**src/rtl/memory_stage.sv**
```systemverilog
// memory_stage: pipeline memory stage of a 32-bit RISC-V core.
//
// Takes one instruction at a time from execute, performs the data-memory
// access for loads and stores, forms the writeback result, reports
// JAL/JALR/branch redirects to fetch and forwards the result to execute.
//
// Ports
//   clk, rst            clock; asynchronous active-high reset
//   IR, ALU, PC, B      instruction, ALU result, PC and rs2 value from execute
//   COMP                branch-compare result from execute
//   v_in / r_out        upstream valid / ready
//   v_out / r_in        downstream valid / ready
//   IR_out, MEM_out     instruction and writeback result of the held entry
//   FM, AM              forwarded value and its destination register (0 = none)
//   br_taken, br_target one-cycle redirect pulse and its target
//   dm_*                data-memory request/response port
//   misalign            held entry was a misaligned access (checked builds only)
//
// Parameters
//   XLEN    datapath width; only 32 is supported
//   RST_PC  value driven on br_target while in reset
//
// Build option
//   MEMORY_STAGE_MISALIGN_CHECK_EN  when defined, misaligned LH/LHU/SH/LW/SW
//   are not issued to memory; they complete at once with misalign=1.
//   When undefined, misalign is tied low and every access is issued.

module memory_stage #(
  parameter int unsigned XLEN   = 32,
  parameter logic [31:0] RST_PC = 32'h0000_0000
) (
  input  logic            clk,
  input  logic            rst,
  input  logic [XLEN-1:0] IR,
  input  logic [XLEN-1:0] ALU,
  input  logic [XLEN-1:0] PC,
  input  logic [XLEN-1:0] B,
  input  logic            COMP,
  input  logic            v_in,
  output logic            r_out,
  output logic            v_out,
  input  logic            r_in,
  output logic [XLEN-1:0] IR_out,
  output logic [XLEN-1:0] MEM_out,
  output logic [XLEN-1:0] FM,
  output logic [4:0]      AM,
  output logic            br_taken,
  output logic [XLEN-1:0] br_target,
  output logic            dm_req,
  output logic            dm_we,
  output logic [XLEN-1:0] dm_addr,
  output logic [XLEN-1:0] dm_wdata,
  output logic [3:0]      dm_be,
  input  logic            dm_ack,
  input  logic [XLEN-1:0] dm_rdata,
  output logic            misalign
);

  localparam logic [6:0] OP_LOAD   = 7'b0000011;
  localparam logic [6:0] OP_STORE  = 7'b0100011;
  localparam logic [6:0] OP_BRANCH = 7'b1100011;
  localparam logic [6:0] OP_JAL    = 7'b1101111;
  localparam logic [6:0] OP_JALR   = 7'b1100111;

  typedef enum logic [1:0] {
    IDLE,
    ACCESS,
    FULL
  } state_e;

  state_e state_q, state_d;

  logic [XLEN-1:0] ir_q, ir_d;
  logic [XLEN-1:0] alu_q, alu_d;
  logic [XLEN-1:0] b_q, b_d;
  logic [XLEN-1:0] result_q, result_d;
  logic [XLEN-1:0] br_target_q, br_target_d;
  logic            br_taken_q, br_taken_d;

  logic            accept;
  logic [6:0]      in_op;
  logic            in_is_mem;
  logic            acc_mis;
  logic            mis_hold;
  state_e          in_target;

  logic [6:0]      op_q;
  logic [2:0]      f3_q;
  logic [1:0]      off_q;
  logic            is_load_q;
  logic            is_store_q;
  logic            writes_rd_q;
  logic [7:0]      ld_byte;
  logic [15:0]     ld_half;
  logic [XLEN-1:0] ld_data;

  // ---------------------------------------------------------------------
  // Decode of the instruction being offered by execute
  // ---------------------------------------------------------------------
  assign in_op     = IR[6:0];
  assign in_is_mem = (in_op == OP_LOAD) || (in_op == OP_STORE);

`ifdef MEMORY_STAGE_MISALIGN_CHECK_EN
  logic mis_q;

  // funct3[1:0] gives the access size for both loads and stores:
  // 00 byte, 01 halfword, 10 word.
  always_comb begin
    acc_mis = 1'b0;
    if (in_is_mem) begin
      unique case (IR[13:12])
        2'b01:   acc_mis = ALU[0];
        2'b10:   acc_mis = |ALU[1:0];
        default: acc_mis = 1'b0;
      endcase
    end
  end

  always_ff @(posedge clk or posedge rst) begin
    if (rst) begin
      mis_q <= 1'b0;
    end else if (accept) begin
      mis_q <= acc_mis;
    end
  end

  assign mis_hold = mis_q;
`else
  assign acc_mis  = 1'b0;
  assign mis_hold = 1'b0;
`endif

  // A misaligned access (checked builds) completes without touching memory.
  assign in_target = (in_is_mem && !acc_mis) ? ACCESS : FULL;

  // ---------------------------------------------------------------------
  // Control FSM
  // ---------------------------------------------------------------------
  always_ff @(posedge clk or posedge rst) begin
    if (rst) begin
      state_q <= IDLE;
    end else begin
      state_q <= state_d;
    end
  end

  always_comb begin
    r_out = 1'b0;
    unique case (state_q)
      IDLE:    r_out = 1'b1;
      ACCESS:  r_out = 1'b0;
      FULL:    r_out = r_in;
      default: r_out = 1'b0;
    endcase
  end

  assign accept = v_in && r_out;

  always_comb begin
    state_d = state_q;
    unique case (state_q)
      IDLE: begin
        if (accept) state_d = in_target;
      end
      ACCESS: begin
        if (dm_ack) state_d = FULL;
      end
      FULL: begin
        // Draining and refilling in the same cycle keeps the stage busy.
        if (accept)    state_d = in_target;
        else if (r_in) state_d = IDLE;
      end
      default: state_d = IDLE;
    endcase
  end

  // ---------------------------------------------------------------------
  // Held-instruction decode
  // ---------------------------------------------------------------------
  assign op_q        = ir_q[6:0];
  assign f3_q        = ir_q[14:12];
  assign off_q       = alu_q[1:0];
  assign is_load_q   = (op_q == OP_LOAD);
  assign is_store_q  = (op_q == OP_STORE);
  assign writes_rd_q = (op_q != OP_BRANCH) && (op_q != OP_STORE);

  // ---------------------------------------------------------------------
  // Load lane extraction
  // ---------------------------------------------------------------------
  always_comb begin
    ld_byte = dm_rdata[7:0];
    unique case (off_q)
      2'd0:    ld_byte = dm_rdata[7:0];
      2'd1:    ld_byte = dm_rdata[15:8];
      2'd2:    ld_byte = dm_rdata[23:16];
      default: ld_byte = dm_rdata[31:24];
    endcase
  end

  // Halfword lane follows the same addr[1] selection the store side uses.
  assign ld_half = off_q[1] ? dm_rdata[31:16] : dm_rdata[15:0];

  always_comb begin
    ld_data = dm_rdata;
    unique case (f3_q)
      3'b000:  ld_data = {{24{ld_byte[7]}}, ld_byte};
      3'b001:  ld_data = {{16{ld_half[15]}}, ld_half};
      3'b100:  ld_data = {24'h0, ld_byte};
      3'b101:  ld_data = {16'h0, ld_half};
      default: ld_data = dm_rdata;
    endcase
  end

  // ---------------------------------------------------------------------
  // Datapath registers
  // ---------------------------------------------------------------------
  always_comb begin
    ir_d        = ir_q;
    alu_d       = alu_q;
    b_d         = b_q;
    result_d    = result_q;
    br_target_d = br_target_q;
    br_taken_d  = 1'b0;

    if (accept) begin
      ir_d  = IR;
      alu_d = ALU;
      b_d   = B;

      unique case (in_op)
        OP_LOAD, OP_STORE, OP_BRANCH: result_d = '0;
        OP_JAL, OP_JALR:              result_d = PC + XLEN'(4);
        default:                      result_d = ALU;
      endcase

      br_target_d = (in_op == OP_JALR) ? {ALU[XLEN-1:1], 1'b0} : ALU;

      unique case (in_op)
        OP_BRANCH:       br_taken_d = COMP;
        OP_JAL, OP_JALR: br_taken_d = 1'b1;
        default:         br_taken_d = 1'b0;
      endcase
    end else if ((state_q == ACCESS) && dm_ack && is_load_q) begin
      result_d = ld_data;
    end
  end

  always_ff @(posedge clk or posedge rst) begin
    if (rst) begin
      ir_q        <= '0;
      alu_q       <= '0;
      b_q         <= '0;
      result_q    <= '0;
      br_target_q <= RST_PC;
      br_taken_q  <= 1'b0;
    end else begin
      ir_q        <= ir_d;
      alu_q       <= alu_d;
      b_q         <= b_d;
      result_q    <= result_d;
      br_target_q <= br_target_d;
      br_taken_q  <= br_taken_d;
    end
  end

  // ---------------------------------------------------------------------
  // Data-memory port
  // ---------------------------------------------------------------------
  assign dm_req  = (state_q == ACCESS);
  assign dm_we   = dm_req && is_store_q;
  assign dm_addr = alu_q;

  always_comb begin
    dm_be    = '0;
    dm_wdata = '0;
    if (dm_we) begin
      unique case (f3_q)
        3'b000: begin
          dm_be    = 4'b0001 << off_q;
          dm_wdata = {4{b_q[7:0]}};
        end
        3'b001: begin
          dm_be    = off_q[1] ? 4'b1100 : 4'b0011;
          dm_wdata = {2{b_q[15:0]}};
        end
        default: begin
          dm_be    = '1;
          dm_wdata = b_q;
        end
      endcase
    end
  end

  // ---------------------------------------------------------------------
  // Result, forwarding and redirect outputs
  // ---------------------------------------------------------------------
  assign v_out     = (state_q == FULL);
  assign IR_out    = ir_q;
  assign MEM_out   = result_q;
  assign FM        = result_q;
  assign AM        = (v_out && writes_rd_q && !mis_hold) ? ir_q[11:7] : '0;
  assign br_taken  = br_taken_q;
  assign br_target = br_target_q;
  assign misalign  = v_out && mis_hold;

endmodule
```
**config.mk**
```make
export PLATFORM = ihp-sg13g2
export DESIGN_NAME = memory_stage
export DESIGN_NICKNAME = d
export VERILOG_FILES = /design/src/rtl/memory_stage.sv
export SDC_FILE = /design/constraint.sdc
export NUM_CORES = 1
export LEC_CHECK = 0
export BUFFER_PORTS_ARGS = -buffer_cell sg13g2_buf_1
export CORE_MARGIN = 25
export CORE_UTILIZATION = 54
export DETAILED_ROUTE_END_ITERATION = 7
export PLACE_DENSITY_LB_ADDON = 0.25
export SYNTH_ARGS = -nofsm -noshare
export SYNTH_HDL_FRONTEND = slang
export SYNTH_SLANG_ARGS = --single-unit
```
**constraint.sdc**
```tcl
create_clock -name clk -period 7.8 [get_ports clk]
set_clock_uncertainty 0.05 [all_clocks]
set_input_delay 0.78 -clock clk [delete_from_list [all_inputs] [get_ports clk]]
set_output_delay 0.78 -clock clk [all_outputs]
set_load 0.005 [all_outputs]
```
**ihp-sg13g2_excerpts/config.mk**
```make
# From ihp-sg13g2/config.mk (excerpt)
# The design's config.mk overrides what is set with ?=.
export DONT_USE_CELLS += \
sg13g2_lgcp_1 \
sg13g2_sighold \
sg13g2_slgcp_1 \
sg13g2_dfrbp_2
export MIN_ROUTING_LAYER    ?= Metal2
export MAX_ROUTING_LAYER    ?= Metal5
```
**ihp-sg13g2_excerpts/tech.lef**
```lef
# From ihp-sg13g2/lef/sg13g2_tech.lef (excerpt)
LAYER Metal2
  TYPE ROUTING ;
  DIRECTION VERTICAL ;
  PITCH 0.48 ;
  WIDTH 0.20 ;
END Metal2
LAYER Metal3
  TYPE ROUTING ;
  DIRECTION HORIZONTAL ;
  PITCH 0.42 ;
  WIDTH 0.20 ;
END Metal3
LAYER Metal4
  TYPE ROUTING ;
  DIRECTION VERTICAL ;
  PITCH 0.48 ;
  WIDTH 0.20 ;
END Metal4
LAYER Metal5
  TYPE ROUTING ;
  DIRECTION HORIZONTAL ;
  PITCH 0.42 ;
  WIDTH 0.20 ;
END Metal5
# From ihp-sg13g2/lef/sg13g2_stdcell.lef (excerpt)
SITE CoreSite
  CLASS CORE ;
  SIZE 0.48 BY 3.78 ;
END CoreSite
```
**ihp-sg13g2_excerpts/setRC.tcl**
```tcl
# From ihp-sg13g2/setRC.tcl (excerpt)
# Resistance in kohm and capacitance in pF, per um of wire. Final timing uses extracted values instead.
set_layer_rc -layer Metal2 -resistance 2.53519E-03 -capacitance 1.69121E-04
set_layer_rc -layer Metal3 -resistance 1.54329E-03 -capacitance 1.82832E-04
set_layer_rc -layer Metal4 -resistance 6.31424E-04 -capacitance 1.66454E-04
set_layer_rc -layer Metal5 -resistance 6.84051E-04 -capacitance 8.57431E-05
set_wire_rc -signal -resistance 2.07259E-03 -capacitance 1.73072E-04
set_wire_rc -clock -resistance 2.48603E-03 -capacitance 1.44812E-04
```
**ihp-sg13g2_excerpts/cells.lib**
```liberty
/* Parts of the Liberty data used for synthesis and timing (excerpt, values as in the source).
   Cells: for some kinds of gate, the type with the most total area after synthesis (run 1). Some
   cells of the worst setup path after synthesis (run 1) are included. Delay tables are given for
   some arcs of that path. Of an arc's conditions, only those that set its delay on the path are
   kept. The other tables are samples, cut to their first index points. Other cells, attributes and
   tables are omitted. */
/* ihp-sg13g2/lib/sg13g2_stdcell_typ_1p20V_25C.lib */
library (sg13g2_stdcell_typ_1p20V_25C) {
  delay_model : table_lookup;
  capacitive_load_unit (1,pf);
  leakage_power_unit : "1pW";
  time_unit : "1ns";
  voltage_unit : "1V";
  input_threshold_pct_fall : 50;
  input_threshold_pct_rise : 50;
  nom_temperature : 25;
  nom_voltage : 1.2;
  output_threshold_pct_fall : 50;
  output_threshold_pct_rise : 50;
  slew_lower_threshold_pct_fall : 20;
  slew_lower_threshold_pct_rise : 20;
  slew_upper_threshold_pct_fall : 80;
  slew_upper_threshold_pct_rise : 80;
  operating_conditions (sg13g2_stdcell_typ_1p20V_25C) {
    process : 1;
    temperature : 25;
    voltage : 1.2;
  }
  lu_table_template (TIMING_DELAY_7x7ds1) {
    variable_1 : input_net_transition;
    variable_2 : total_output_net_capacitance;
  }
  power_lut_template (passive_POWER_7x1ds1) {
    variable_1 : input_transition_time;
  }
  cell (sg13g2_a221oi_1) {
    area : 14.5152;
    cell_leakage_power : 157.856;
    pin (Y) {
      direction : "output";
      function : "!((A1*A2)+(B1*B2)+C1)";
      timing () {
        related_pin : "C1";
        timing_sense : negative_unate;
        timing_type : combinational;
        when : "(A1 * !A2 * !B1 * !B2)";
        cell_fall (TIMING_DELAY_7x7ds1) {
          index_1 ("0.0186, 0.0966, 0.174, 0.3294, 0.6408, 1.263, 2.5074");
          index_2 ("0.001, 0.0234, 0.039, 0.0648, 0.108, 0.18, 0.3");
          values ( \
            "0.0250417, 0.0765425, 0.111231, 0.168607, 0.264601, 0.424722, 0.691077", \
            "0.0502378, 0.123184, 0.160641, 0.219034, 0.314951, 0.474842, 0.741939", \
            "0.0638506, 0.158274, 0.202122, 0.265591, 0.364105, 0.52417, 0.790593", \
            "0.0816278, 0.211206, 0.267067, 0.344019, 0.454403, 0.620753, 0.888089", \
            "0.104616, 0.288349, 0.364557, 0.465874, 0.603375, 0.796153, 1.08109", \
            "0.132301, 0.394925, 0.504156, 0.643312, 0.830175, 1.07615, 1.41618", \
            "0.161551, 0.52979, 0.689709, 0.893486, 1.15285, 1.49308, 1.93594" \
          );
        }
      }
    }
    pin (A1) {
      direction : "input";
      capacitance : 0.00296655;
    }
    pin (A2) {
      direction : "input";
      capacitance : 0.00300247;
    }
    pin (B1) {
      direction : "input";
      capacitance : 0.00292453;
    }
    pin (B2) {
      direction : "input";
      capacitance : 0.00302059;
    }
    pin (C1) {
      direction : "input";
      capacitance : 0.0028559;
    }
  }
  cell (sg13g2_buf_1) {
    area : 7.2576;
    cell_leakage_power : 110.317;
    pin (X) {
      direction : "output";
      function : "A";
    }
    pin (A) {
      direction : "input";
      capacitance : 0.00226339;
    }
  }
  cell (sg13g2_buf_2) {
    area : 9.072;
    pin (X) {
      direction : "output";
      function : "A";
      timing () {
        related_pin : "A";
        timing_sense : positive_unate;
        timing_type : combinational;
        cell_fall (TIMING_DELAY_7x7ds1) {
          index_1 ("0.0186, 0.0966, 0.174, 0.3294, 0.6408, 1.263, 2.5074");
          index_2 ("0.001, 0.0468, 0.078, 0.1296, 0.216, 0.36, 0.6");
          values ( \
            "0.0610477, 0.122568, 0.157706, 0.215185, 0.311077, 0.470558, 0.736255", \
            "0.0973287, 0.160149, 0.195372, 0.252816, 0.348678, 0.508213, 0.773823", \
            "0.121182, 0.185907, 0.221283, 0.278717, 0.374545, 0.533945, 0.799671", \
            "0.154834, 0.224317, 0.259635, 0.317004, 0.4127, 0.572011, 0.837483", \
            "0.200369, 0.278554, 0.314848, 0.371552, 0.466412, 0.625818, 0.890958", \
            "0.25536, 0.348347, 0.386094, 0.442896, 0.537948, 0.696205, 0.961124", \
            "0.323575, 0.436744, 0.478766, 0.539276, 0.635419, 0.794093, 1.05872" \
          );
        }
      }
    }
    pin (A) {
      direction : "input";
      capacitance : 0.00261926;
    }
  }
  cell (sg13g2_dfrbpq_1) {
    area : 48.9888;
    cell_leakage_power : 510.516;
    pin (Q) {
      direction : "output";
      function : "IQ";
    }
    pin (CLK) {
      direction : "input";
      capacitance : 0.00276968;
      internal_power () {
        rise_power (passive_POWER_7x1ds1) {
          index_1 ("0.0186, 0.0966");
          values ( \
            "0.0110468, 0.0106605" \
          );
        }
      }
    }
    pin (D) {
      direction : "input";
      capacitance : 0.00141962;
    }
    pin (RESET_B) {
      direction : "input";
      capacitance : 0.00508666;
    }
    ff (IQ,IQN) {
      clear : "RESET_B'";
      clocked_on : "CLK";
      next_state : "D";
    }
  }
  cell (sg13g2_mux2_1) {
    area : 18.144;
    cell_leakage_power : 246.339;
    pin (X) {
      direction : "output";
      function : "(!S*A0)+(S*A1)";
    }
    pin (A0) {
      direction : "input";
      capacitance : 0.00278055;
    }
    pin (A1) {
      direction : "input";
      capacitance : 0.00288461;
    }
    pin (S) {
      direction : "input";
      capacitance : 0.00505031;
    }
  }
  cell (sg13g2_nand2_1) {
    area : 7.2576;
    cell_leakage_power : 81.2456;
    pin (Y) {
      direction : "output";
      function : "!(A*B)";
    }
    pin (A) {
      direction : "input";
      capacitance : 0.00288593;
    }
    pin (B) {
      direction : "input";
      capacitance : 0.00297812;
    }
  }
  cell (sg13g2_or4_1) {
    area : 14.5152;
    pin (X) {
      direction : "output";
      function : "(A+B+C+D)";
      timing () {
        related_pin : "C";
        timing_sense : positive_unate;
        timing_type : combinational;
        cell_fall (TIMING_DELAY_7x7ds1) {
          index_1 ("0.0186, 0.0966, 0.174, 0.3294, 0.6408, 1.263, 2.5074");
          index_2 ("0.001, 0.0234, 0.039, 0.0648, 0.108, 0.18, 0.3");
          values ( \
            "0.166238, 0.252877, 0.294672, 0.356589, 0.454799, 0.615515, 0.882243", \
            "0.191865, 0.279143, 0.320768, 0.382448, 0.481033, 0.642073, 0.908289", \
            "0.213231, 0.301363, 0.343039, 0.405562, 0.50387, 0.664672, 0.931329", \
            "0.247228, 0.338341, 0.380683, 0.443769, 0.542969, 0.704174, 0.971078", \
            "0.297217, 0.393971, 0.437515, 0.501449, 0.600507, 0.762731, 1.03029", \
            "0.365647, 0.474943, 0.520786, 0.586176, 0.686071, 0.84759, 1.11574", \
            "0.463388, 0.592386, 0.643482, 0.712625, 0.816076, 0.978397, 1.24595" \
          );
        }
      }
    }
    pin (A) {
      direction : "input";
      capacitance : 0.00258785;
    }
    pin (B) {
      direction : "input";
      capacitance : 0.00249715;
    }
    pin (C) {
      direction : "input";
      capacitance : 0.00246439;
    }
    pin (D) {
      direction : "input";
      capacitance : 0.00238229;
    }
  }
}
```
# Yosys cells after proc, flatten, opt, wreduce, memory -nomap -nowiden
# Index checks and enable logic that the tools add are counted.
# classes
n_addsub,1
eq_ne,19
shifts,1
n_mux,22
reduce_logical,14
# ops
cell,n
one-hot mux 32 bit (2 select lines),2
one-hot mux 32 bit (4 select lines),1
two-way mux 32 bit,3
adder 32 x 3 -> 32 bit (second input constant),1
one-hot mux 8 bit (3 select lines),1
equality test 7 bit (second input constant),3
two-way mux 16 bit,1
equality test 7 x 2 -> 1 bit (second input constant),2
equality test 7 x 6 -> 1 bit (second input constant),2
two-way mux 2 bit,5
two-way mux 4 bit,2
one-hot mux 4 bit (2 select lines),1
!= test 7 x 6 -> 1 bit (second input constant),1
!= test 7 bit (second input constant),1
equality test 3 bit (second input constant),2
logical AND 1 bit,6
one-hot mux 2 bit (3 select lines),1
two-way mux 5 bit,1
equality test 2 x 1 -> 1 bit (second input constant),2
equality test 2 bit (second input constant),2
zero test 2 bit,2
one-hot mux 1 bit (2 select lines),2
<< shifter 1 x 2 -> 4 bit (first input constant),1
equality test 3 x 1 -> 1 bit (second input constant),1
10 further kinds,11
# totals
regBits,163
inputBits,166
elab_cells,64

# Longest topological paths before layout
# Gate-level depths: netlist (run 1).
# depth
depth_word,5
ltp_mapped,9
mapped_depth_nobuf,6

# Worst setup path before layout (run 1)
# OpenSTA, ideal clock, no wires.
# synth_timing
path_kind,input-to-reg
start,input port IR[4]
end,register result_q[15] (netlist: FM[15])
setup_time_ps,136
arrival_time_ps,1687
required_time_ps,7614
setup_slack_ps,5927
stages,9
path_buffers,4
path_cell_list,nand3b_1 > buf_1 > or4_1 > buf_2 > and2_1 > buf_4 > buf_2 > a221oi_1 > a221oi_1
# synth_between
elab_chain_len,4
word_cells_on_any_way,9
classes_between,eq/ne (5); mux (2); reduce/logical (2)
# synth_lines
element,line,text
"start, declared",34,"input logic [XLEN-1:0] IR,"
equality test 7 x 2 -> 1 bit (tied with other cells),230,unique case (in_op)
OR reduction 3 bit or OR reduction 2 bit (tied branches),230,
one-hot mux 32 bit (2 select lines) *,230,
two-way mux 32 bit *,225,if (accept) begin
"end signal, assigned",260,result_q <= result_d;
"end, declared",76,"logic [XLEN-1:0] result_q, result_d;"
# Mark *: on every way between the ends. The rest lies on a longest branch, timed or not.
# A chain may end at the register's enable or synchronous reset.

# Worst setup path after layout (run 1)
# layout_timing
start,register ir_q[0] (netlist: IR_out[0])
end,output port dm_wdata[30]
# layout_between
elab_chain_len,3
# layout_lines
element,line,text
"start, declared",73,"logic [XLEN-1:0] ir_q, ir_d;"
"start signal, assigned",257,ir_q <= ir_d;
equality test 7 x 6 -> 1 bit,184,assign is_store_q = (op_q == OP_STORE);
logical AND 1 bit,270,assign dm_we = dm_req && is_store_q;
two-way mux 32 bit,276,if (dm_we) begin
"end, declared",52,"output logic [XLEN-1:0] dm_wdata,"
# Every way passes these cells.

# Cells and area after synthesis (run 1), for the excerpt's cell types
# synth_cell_usage
cell_type,n,area_um2
dfrbpq_1,132,6466.5
mux2_1,106,1923.3
buf_1,97,704.0
nand2_1,84,609.6
a221oi_1,39,566.1
buf_2,30,272.2
or4_1,2,29.0
types not in the excerpt (28),365,3574.0
all cells,855,14144.7

# Worst setup path after synthesis (run 1), arc by arc
# OpenSTA, ideal clock, no wires.
# synth_path_start
path_kind,input-to-reg
input_arrival_ns,0.7800
# synth_arcs
cell_type,arc,edge_in_out,in_slew_ns,fanout,load_pF,arc_delay_ns
nand3b_1,A_N to Y,fall to fall,0.0000,1,0.0022,0.0762
buf_1,A to X,fall to fall,0.0465,4,0.0108,0.0888
or4_1,C to X,fall to fall,0.0436,1,0.0026,0.1805
buf_2,A to X,fall to fall,0.0408,5,0.0135,0.0883
and2_1,B to X,fall to fall,0.0345,1,0.0036,0.0752
buf_4,A to X,fall to fall,0.0231,10,0.0298,0.0846
buf_2,A to X,fall to fall,0.0374,10,0.0298,0.1087
a221oi_1,A2 to Y,fall to rise,0.0578,1,0.0029,0.1511
a221oi_1,C1 to Y,rise to fall,0.1100,1,0.0014,0.0541
# synth_path_end
arrival_time_ns,1.6875
required_time_ns,7.6144
setup_slack_ns,5.9270

==> impl_metrics.env, run 1 <==
export IMPL_place_congestion=0.623
export IMPL_ir_worst_vdd_v=0.00309
export IMPL_synth_seq_cells=132
export IMPL_wirelength_mm=42.7
export IMPL_vias_per_cell=6.14
export IMPL_synthMuxAreaShare_pct=14.1
export IMPL_port_buffers=371
export IMPL_coreArea_mm2=0.0256
export IMPL_synth_compound_area_share_pct=13.3
export IMPL_synth_distinct_cells=35
export IMPL_vias=7569
export IMPL_drv_cap=0
export IMPL_grt_pass1_vias=7778
export IMPL_synth_area_mm2=0.0141
export IMPL_worstMarginPinSlew_ns=0.395
export IMPL_post_dp_hpwl_mm=35.6
export IMPL_grt_ovfl_total=0
export IMPL_antenna_cells=0
export IMPL_grt_setup_unrepaired="no"
export IMPL_synth_area_per_cell_um2=16.5
export IMPL_grt_pass1_wl_mm=60.4
export IMPL_dieWidth_um=212
export IMPL_finalPower_w=0.00229
export IMPL_arrival_ns=1.90
export IMPL_drc=0
export IMPL_cts_tree="done"
export IMPL_clk_pin_slew_ns=0.02
export IMPL_synth_area_leaders="dfrbpq_1, mux2_1, buf_1"
export IMPL_startpoint_type="flop"
export IMPL_drt_first_pass_iters=4
export IMPL_synth_area_leader_cell="dfrbpq_1"
export IMPL_hold_buffers=0
export IMPL_synth_simple_area_share_pct=16.4
export IMPL_finalMaxSlewViolations=0
export IMPL_fin_tns_setup_ns=0
export IMPL_endpoint_kind="output pin"
export IMPL_synth_xor_area_share_pct=1.44
export IMPL_period_share_pct=35.0
export IMPL_grt_max_degree=17
export IMPL_ys_top_cells_by_count="dfrbpq_1, mux2_1, buf_1"
export IMPL_wl_metal3_mm=19.7
export IMPL_drv_fanout=1
export IMPL_drive_gt1_share_pct=4.55
export IMPL_h_tree_depth=5
export IMPL_yosysMostFrequentCell="dfrbpq_1"
export IMPL_rows=42
export IMPL_die_area_mm2=0.0449
export IMPL_ctsResizeCount=0
export IMPL_synth_top_area_share_pct=45.7
export IMPL_syn_num_nets=1021
export IMPL_leakage_nw=594
export IMPL_ioPinCount=373
export IMPL_nWellTaps=0
export IMPL_hold_violations=0
export IMPL_setup_viol=0
export IMPL_area_growth_pct=26.4
export IMPL_grt_usage_pct=12.2
export IMPL_path_max_fanout=8
export IMPL_fin_crit_ns=2.73
export IMPL_synth_comb_area_leader="simple AND/OR/NAND/NOR gates"
export IMPL_cts_sinks=132
export IMPL_critical_path_class="reg2out"
export IMPL_postCtsSetupBuffers=0
export IMPL_nNetsFinal=1396
export IMPL_ys_flop_type="dfrbpq_1"
export IMPL_antenna_found_initial=0
export IMPL_floorplan_initialDensity_pct=55.2
export IMPL_yosysWarnings=1
export IMPL_cts_root_buf="buf_8"
export IMPL_hold_path_class="reg2reg"
export IMPL_power_density_mw_per_mm2=128
export IMPL_cts_made_buffers=49
export IMPL_relSlewSlack_pct=84.2
export IMPL_violations="max-fanout violations"
export IMPL_die_y_um=212
export IMPL_clockBufferDepth=3
export IMPL_drt_iter0_drc=478
export IMPL_clock_latency_ns=0.37
export IMPL_detail_route_antenna_nets=0
export IMPL_fmax_mhz=366
export IMPL_metal4_length_mm=1.60
export IMPL_seq_area_frac_synth_pct=45.7
export IMPL_worstPathRequired_ns=6.97
export IMPL_wl_metal2_mm=21.5
export IMPL_wl_per_cell_um=34.7
export IMPL_syn_inst=855
export IMPL_outcome="finished, violations left"
## per-stage QoR
| stage | setup slack [ns] | cells | util, % | cell area, um2 | hold WS (ns) |
|---|---|---|---|---|---|
| 2_1_floorplan | 4.51 | 855 | - | 14100 | 0.220 |
| 3_3_place_gp | 5.30 | 1179 | 63.9 | 16400 | 0.223 |
| 3_5_place_dp | 5.21 | 1179 | 63.9 | 16400 | 0.236 |
| 4_1_cts | 5.05 | 1232 | 69.8 | 17900 | 0.237 |
| 5_1_grt | 4.93 | 1232 | 69.8 | 17900 | 0.262 |
| 6_report | 5.07 | 1232 | 69.8 | 17900 | 0.238 |
## worst paths after layout
path | start | end | slack, ns | cells past startpoint
setup / recovery | IR_out[0]$_DFFE_PP0P_ | dm_wdata[30] | 5.07 | 8
hold / removal | br_target[0]$_DFFE_PP0P_ | br_target[0]$_DFFE_PP0P_ | 0.24 | 2
setup reg to reg | state_q[0]$_DFFE_PP0P_ | IR_out[18]$_DFFE_PP0P_ | 5.84 | 8
hold reg to reg | br_target[0]$_DFFE_PP0P_ | br_target[0]$_DFFE_PP0P_ | 0.24 | 2
max in group asynchronous | rst | dm_addr[29]$_DFFE_PP0P_ | 5.71 | 8
min in group asynchronous | rst | IR_out[31]$_DFFE_PP0P_ | 0.60 | 2
## placed cells by master (no fill, tap or decap)
master    synthesis  final
a21oi_1          61     61
mux4_1            2      2
inv_1            25     29
nor4_1           15     15
nand4_1          10     10
nor4_2            3      3
mux2_1          106    106
nand2_1          84     84
nor3_2            1      1
dfrbpq_1        132    132
o21ai_1          47     47
buf_8             2     33
buf_16            0     16
or4_1             2      2
nand2_2           2      2
or2_1             4      4
nor2_2            1      1
a22oi_1           9      9
xor2_1            8      8
nor3_1           20     20
a21o_1           19     19
nand3_1          17     17
nand3b_1          2      2
and3_1            6      6
tielo             1      1
nor2b_1          15     15
buf_1            97    460
nor2_1           44     44
a221oi_1         39     39
nand2b_1         11     11
xnor2_1           6      6
and2_1           21     21
and4_1            1      1
or3_1             5      5
## worst max-delay path, stage by stage, from the launching register on
cell      delay, ns
dfrbpq_1       0.19
nand2_1        0.08
nor4_2         0.23
nand2_1        0.14
or3_1          0.27
buf_1          0.20
buf_1          0.18
nor3_1         0.14
buf_1          0.11
## layout make-up
cell class	count	area, um2
clock buffer	49	1500
clock inverter	4	21.8
fill	1247	7720
inverter	25	136
multi-input combinational	561	6410
sequential	132	6470
tie	1	7.26
timing repair buffer	460	3340
## registers in the layout, indices dropped and copies added, names as in the netlist
signal and count:
br_taken 1, state_q 2, b_q 32, IR_out 32, FM 32, dm_addr 32
br_target 1
## layer usage
| metal | global-route usage, % | part of all wire (%) | vias up |
|---|---|---|---|
| Metal5 | 0 | 0 | - |
| Metal4 | 0.624 | 3.7 | 0 |
| Metal3 | 20.1 | 46 | 201 |
| Metal2 | 29.2 | 50 | 3568 |
| Metal1 | - | - | 3800 |
## logic make-up (layout without fill, tap and decap cells)
kind of cell / after synthesis / after routing
other cells: 1 / 1
compound gates: 175 / 175
buf+inv: 161 / 538
mux: 108 / 108
flops: 132 / 132
xor+xnor: 14 / 14
simple gates: 264 / 264
## power breakdown
| group | internal (W) | switching [W] |
|---|---|---|
| logic | 0.000153 | 0.000172 |
| clock network | 0.000608 | 0.000254 |
| registers | 0.00104 | 0.0000581 |
| total | 0.00180 | 0.000485 |
Note: power is estimated with default switching activity, not from simulation.
==> inputs of run 2 (changes only) <==
--- a/config.mk
+++ b/config.mk
@@ -7,7 +7,7 @@
 export LEC_CHECK = 0
 export BUFFER_PORTS_ARGS = -buffer_cell sg13g2_buf_1
 export CORE_MARGIN = 25
-export CORE_UTILIZATION = 54
+export CORE_UTILIZATION = 50
 export DETAILED_ROUTE_END_ITERATION = 7
 export PLACE_DENSITY_LB_ADDON = 0.25
 export SYNTH_ARGS = -nofsm -noshare
==> constraint.sdc (replaced) <==
create_clock -name clk -period 2.6 [get_ports clk]
set_clock_uncertainty 0.05 [all_clocks]
set_input_delay 0.26 -clock clk [delete_from_list [all_inputs] [get_ports clk]]
set_output_delay 0.26 -clock clk [all_outputs]
set_load 0.005 [all_outputs]
==> impl_metrics.env, run 2 (synthesized netlist as in run 1, its figures left out) <==
export IMPL_power_density_mw_per_mm2=381
export IMPL_endpoint_kind="output pin"
export IMPL_timing_rr_end="FM[25]$_DFFE_PP0P_"
export IMPL_area_growth_pct=26.9
export IMPL_cts_tree="done"
export IMPL_fin_tns_setup_ns=0
export IMPL_violations="max-fanout violations"
export IMPL_drv_cap=0
export IMPL_startpoint_type="flop"
export IMPL_critical_path_class="reg2out"
export IMPL_drc=0
export IMPL_layout_common_cells="buf_1, dfrbpq_1, mux2_1"
export IMPL_path_max_fanout=8
export IMPL_final_common_cell="buf_1"
export IMPL_rows=44
export IMPL_post_dp_hpwl_mm=36.5
export IMPL_die_y_um=218
export IMPL_place_congestion=0.617
export IMPL_dp_slack_ns=0.760
export IMPL_crit_start="IR_out[0]$_DFFE_PP0P_"
export IMPL_drv_fanout=1
export IMPL_grt_usage_pct=11.7
export IMPL_ir_worst_vdd_v=0.00598
export IMPL_grt_setup_unrepaired="no"
export IMPL_antenna_found_initial=0
export IMPL_finalPower_w=0.00684
export IMPL_grt_ovfl_total=0
export IMPL_vias=7613
export IMPL_port_buffers=371
export IMPL_fmax_mhz=460
export IMPL_worstHoldPathCells=3
export IMPL_grt_pass1_wl_mm=61.5
export IMPL_arrival_ns=1.86
export IMPL_ioPinCount=373
export IMPL_vias_per_cell=6.15
export IMPL_wl_per_cell_um=34.9
export IMPL_dieWidth_um=218
export IMPL_setup_viol=0
export IMPL_cts_root_buf="buf_8"
export IMPL_worstPathRequired_ns=2.29
export IMPL_wirelength_mm=43.2
export IMPL_coreArea_mm2=0.0279
export IMPL_reg2reg_depth=7
export IMPL_antenna_cells=0
export IMPL_grt_max_degree=17
export IMPL_drive_gt1_share_pct=4.68
export IMPL_postCtsSetupBuffers=0
export IMPL_cts_sinks=132
export IMPL_hold_violations=0
export IMPL_detail_route_antenna_nets=0
export IMPL_relSlewSlack_pct=81.0
export IMPL_cts_made_buffers=49
export IMPL_grt_pass1_vias=7817
export IMPL_nNetsFinal=1402
export IMPL_drt_iter0_drc=443
export IMPL_outcome="finished, violations left"
export IMPL_period_share_pct=83.5
export IMPL_fillers=1464
export IMPL_h_tree_depth=5
export IMPL_floorplan_initialDensity_pct=50.8
export IMPL_r2r_start="state_q[0]$_DFFE_PP0P_"
export IMPL_nWellTaps=0
export IMPL_clock_latency_ns=0.36
export IMPL_ctsResizeCount=0
export IMPL_clk_pin_slew_ns=0.02
export IMPL_drt_first_pass_iters=4
export IMPL_leakage_nw=727
export IMPL_clockBufferDepth=3
export IMPL_cp_endpoint="dm_wdata[29]"
export IMPL_die_area_mm2=0.0476
export IMPL_worstMarginPinSlew_ns=0.478
export IMPL_rrSetupSlack_ns=0.87
export IMPL_hold_path_class="in2reg"
export IMPL_setup_ws_ns=0.428
export IMPL_fin_crit_ns=2.17
export IMPL_finalMaxSlewViolations=0
==> run 2: changes by cell type in the layout (fill, tap and decap cells not counted) <==
| cell | change |
|---|---|
| buf_1 | +3 |
| buf_2 | +1 |
| dlygate4sd3_1 | +2 |
| inv_2 | +1 |
| inv_1 | -1 |
==> run 2: layout make-up <==
class / instances / area [um2] / share of cell area [%]
Sequential cell: 132 / 6470 / 36.0
Multi-Input combinational cell: 561 / 6410 / 35.7
Timing Repair Buffer: 466 / 3400 / 19.0
Clock buffer: 49 / 1500 / 8.38
Inverter: 25 / 138 / 0.768
Clock inverter: 4 / 21.8 / 0.121
Tie cell: 1 / 7.26 / 0.0404
==> run 2: how the worst min path moves through the flow <==
stage,startpoint,to,slack [ns]
6_report,IR[12],IR_out[12]$_DFFE_PP0P_,0.02
5_1_grt,B[16],b_q[16]$_DFFE_PP0P_,0.004
4_1_cts,ALU[1],dm_addr[1]$_DFFE_PP0P_,0.003
3_5_place_dp,br_target[0]$_DFFE_PP0P_,br_target[0]$_DFFE_PP0P_,0.23
3_3_place_gp,br_target[0]$_DFFE_PP0P_,br_target[0]$_DFFE_PP0P_,0.23
2_1_floorplan,br_target[0]$_DFFE_PP0P_,br_target[0]$_DFFE_PP0P_,0.22
==> run 2: worst max-delay path, cell delays in order, from the launching register on <==
cell      delay [ns]
dfrbpq_1        0.20
nand2_1         0.07
nor4_2          0.21
nand2_1         0.12
or3_1           0.25
buf_1           0.17
buf_1           0.18
nor3_1          0.18
buf_1           0.12
==> run 2: report_power, final <==
| group | switching, W | internal, W | total [W] |
|---|---|---|---|
| combinational | 0.000517 | 0.000462 | 0.000980 |
| sequential | 0.000166 | 0.00312 | 0.00328 |
| clock | 0.000753 | 0.00182 | 0.00258 |
==> run 2: metal layers <==
layer	share of wire, %	global-route usage, %	wire (um)	vias to the layer above
Metal5	0.042	0.0218	18	-
Metal3	46	19.3	19800	211
Metal2	50	28.3	21700	3577
Metal4	3.7	0.349	1580	2
Metal1	-	-	-	3823
==> run 2: what timing repair did <==
item | CTS | global route
setup endpoints to repair | 0 | 0
hold buffers | 1 | 1
endpoints found under the hold margin | 1 | 1
==> run 2: per-stage QoR <==
step                hold slack (ns)  instances  area, um2  util (%)
floorplan                     0.220        855      14100         -
global route                0.00386       1238      17900      64.4
CTS                         0.00329       1237      17900      64.4
finish                       0.0177       1238      17900      64.4
global placement              0.225       1183      16400      58.8
detailed placement            0.227       1183      16400      58.8
==> inputs of run 3 (changes only) <==
==> constraint.sdc (replaced) <==
create_clock -name clk -period 2.1 [get_ports clk]
set_clock_uncertainty 0.05 [all_clocks]
set_input_delay 0.21 -clock clk [delete_from_list [all_inputs] [get_ports clk]]
set_output_delay 0.21 -clock clk [all_outputs]
set_load 0.005 [all_outputs]
==> impl_metrics.env, run 3 (synthesized netlist as in run 1, its figures left out) <==
export IMPL_critical_path_buf_inv_count=3
export IMPL_rows=44
export IMPL_clockBufferDepth=3
export IMPL_endpoint_kind="output pin"
export IMPL_critical_path_class="reg2out"
export IMPL_cts_made_buffers=49
export IMPL_drt_first_pass_iters=4
export IMPL_power_density_mw_per_mm2=446
export IMPL_seqPwrFrac_pct=47.3
export IMPL_drv_fanout=1
export IMPL_clk_pin_slew_ns=0.03
export IMPL_final_common_cell="buf_1"
export IMPL_grt_pass1_wl_mm=66.2
export IMPL_wirelength_mm=46.8
export IMPL_grt_usage_pct=12.6
export IMPL_nNetsFinal=1487
export IMPL_setup_viol=0
export IMPL_path_max_fanout=8
export IMPL_grt_max_degree=17
export IMPL_cp_common_cell="nand2_1"
export IMPL_post_dp_hpwl_mm=36.9
export IMPL_worstPathRequired_ns=1.84
export IMPL_grt_pass1_vias=8400
export IMPL_die_y_um=218
export IMPL_relSlewSlack_pct=83.8
export IMPL_hold_start="PC[0]"
export IMPL_dieWidth_um=218
export IMPL_coreArea_mm2=0.0279
export IMPL_dp_slack_ns=0.371
export IMPL_outcome="finished, violations left"
export IMPL_cts_root_buf="buf_8"
export IMPL_drv_cap=0
export IMPL_hold_violations=0
export IMPL_worstMarginPinSlew_ns=0.407
export IMPL_path_cells="nand2_1, nor4_2, nand2_1, or3_2, buf_4, buf_2, nor3_1, buf_1"
export IMPL_crit_slowest_cell="or3_2"
export IMPL_layout_common_cells="buf_1, dfrbpq_1, mux2_1"
export IMPL_h_tree_depth=5
export IMPL_placedCellCount=1185
export IMPL_fin_crit_ns=1.94
export IMPL_power_share_clock_pct=37.3
export IMPL_drt_iter0_drc=697
export IMPL_cts_tree="done"
export IMPL_grt_ovfl_total=0
export IMPL_vias=8245
export IMPL_whs_ns=0.0143
export IMPL_r2r_start="dm_addr[1]$_DFFE_PP0P_"
export IMPL_fmax_mhz=515
export IMPL_startpoint_type="flop"
export IMPL_crit_start="IR_out[0]$_DFFE_PP0P_"
export IMPL_ir_worst_vdd_v=0.00914
export IMPL_grt_setup_unrepaired="no"
export IMPL_place_congestion=0.621
export IMPL_finalMaxSlewViolations=0
export IMPL_p_int_w=0.00677
export IMPL_power_switching_w=0.00185
export IMPL_arrival_ns=1.68
export IMPL_floorplan_initialDensity_pct=50.8
export IMPL_nWellTaps=0
export IMPL_clock_latency_ns=0.37
export IMPL_antenna_found_initial=0
export IMPL_stdcell_count=1323
export IMPL_violations="max-fanout violations"
export IMPL_drc=0
export IMPL_drive_gt1_share_pct=5.06
export IMPL_ioPinCount=373
export IMPL_comb_power_share_pct=15.5
export IMPL_wl_per_cell_um=35.4
export IMPL_swShare_pct=21.5
export IMPL_setup_ws_ns=0.159
export IMPL_detail_route_antenna_nets=0
export IMPL_hold_path_class="in2reg"
export IMPL_fin_tns_setup_ns=0
export IMPL_critPathMaxStageDelay_ns=0.24
export IMPL_antenna_cells=0
export IMPL_area_growth_pct=36.6
export IMPL_cts_sinks=132
export IMPL_crit_family="simple AND/OR/NAND/NOR gates"
export IMPL_period_share_pct=92.4
export IMPL_vias_per_cell=6.23
export IMPL_port_buffers=371
export IMPL_utilization_pct=69.3
export IMPL_die_area_mm2=0.0476
export IMPL_leakage_nw=694
## run 3: cell count changes in the layout (fill, tap and decap cells not counted), sizes merged
cell / change
buf: +6
dlygate4sd3: +79
## run 3: cell type report
type	instances	area, um2
Fill cell	1261	8540
Timing Repair Buffer	551	4770
Clock buffer	49	1500
Multi-Input combinational cell	561	6410
Clock inverter	4	21.8
Sequential cell	132	6470
Inverter	25	138
Tie cell	1	7.26
## run 3: routing by layer
layer | GRT usage [%] | routed length [um] | vias up
Metal1 | - | - | 3994
Metal2 | 31.5 | 24200 | 3991
Metal3 | 19.9 | 20700 | 258
Metal4 | 0.129 | 1900 | 2
Metal5 | 0 | 10 | -
## run 3: what timing repair did
action,in CTS,in global routing
hold endpoints to repair,72,8
hold buffers,73,8
setup buffers,0,4
gates resized for setup,0,4
setup endpoints to repair,0,16
## run 3: power groups by stage
stage | sequential, W | clock (W) | combinational (W)
final | 0.00407 | 0.00321 | 0.00133
after global routing | 0.00411 | 0.00334 | 0.00145
after CTS | 0.00407 | 0.00321 | 0.00131
after detailed placement | 0.00409 | 0 | 0.00122
after global placement | 0.00408 | 0 | 0.00122
after floorplan | 0.00403 | 0 | 0.000728
## run 3: stage by stage
step | power [W] | cell area (um2)
2_1_floorplan | 0.00475 | 14100
5_1_grt | 0.00890 | 19300
3_3_place_gp | 0.00529 | 16400
3_5_place_dp | 0.00531 | 16400
6_report | 0.00862 | 19300
4_1_cts | 0.00860 | 19100
## run 3: path summary, 6_finish.rpt
path                                      endpoint  slack, ns  depth (start not counted)
max in group asynchronous  dm_addr[13]$_DFFE_PP0P_       1.27                          5
setup reg to reg                FM[13]$_DFFE_PP0P_       0.46                          8
setup / recovery                      dm_wdata[31]       0.16                          8
hold / removal                   FM[0]$_DFFE_PP0P_       0.01                          3
hold reg to reg                 FM[10]$_DFFE_PP0P_       0.25                          2
min in group asynchronous       FM[10]$_DFFE_PP0P_       0.24                          3
## run 3: worst register-to-register path, delay by kind of cell (launching register included)
kind | cells | stage delay, ns
buf+inv | 3 | 0.54
compound gates | 4 | 0.46
flops | 1 | 0.24
simple gates | 1 | 0.23
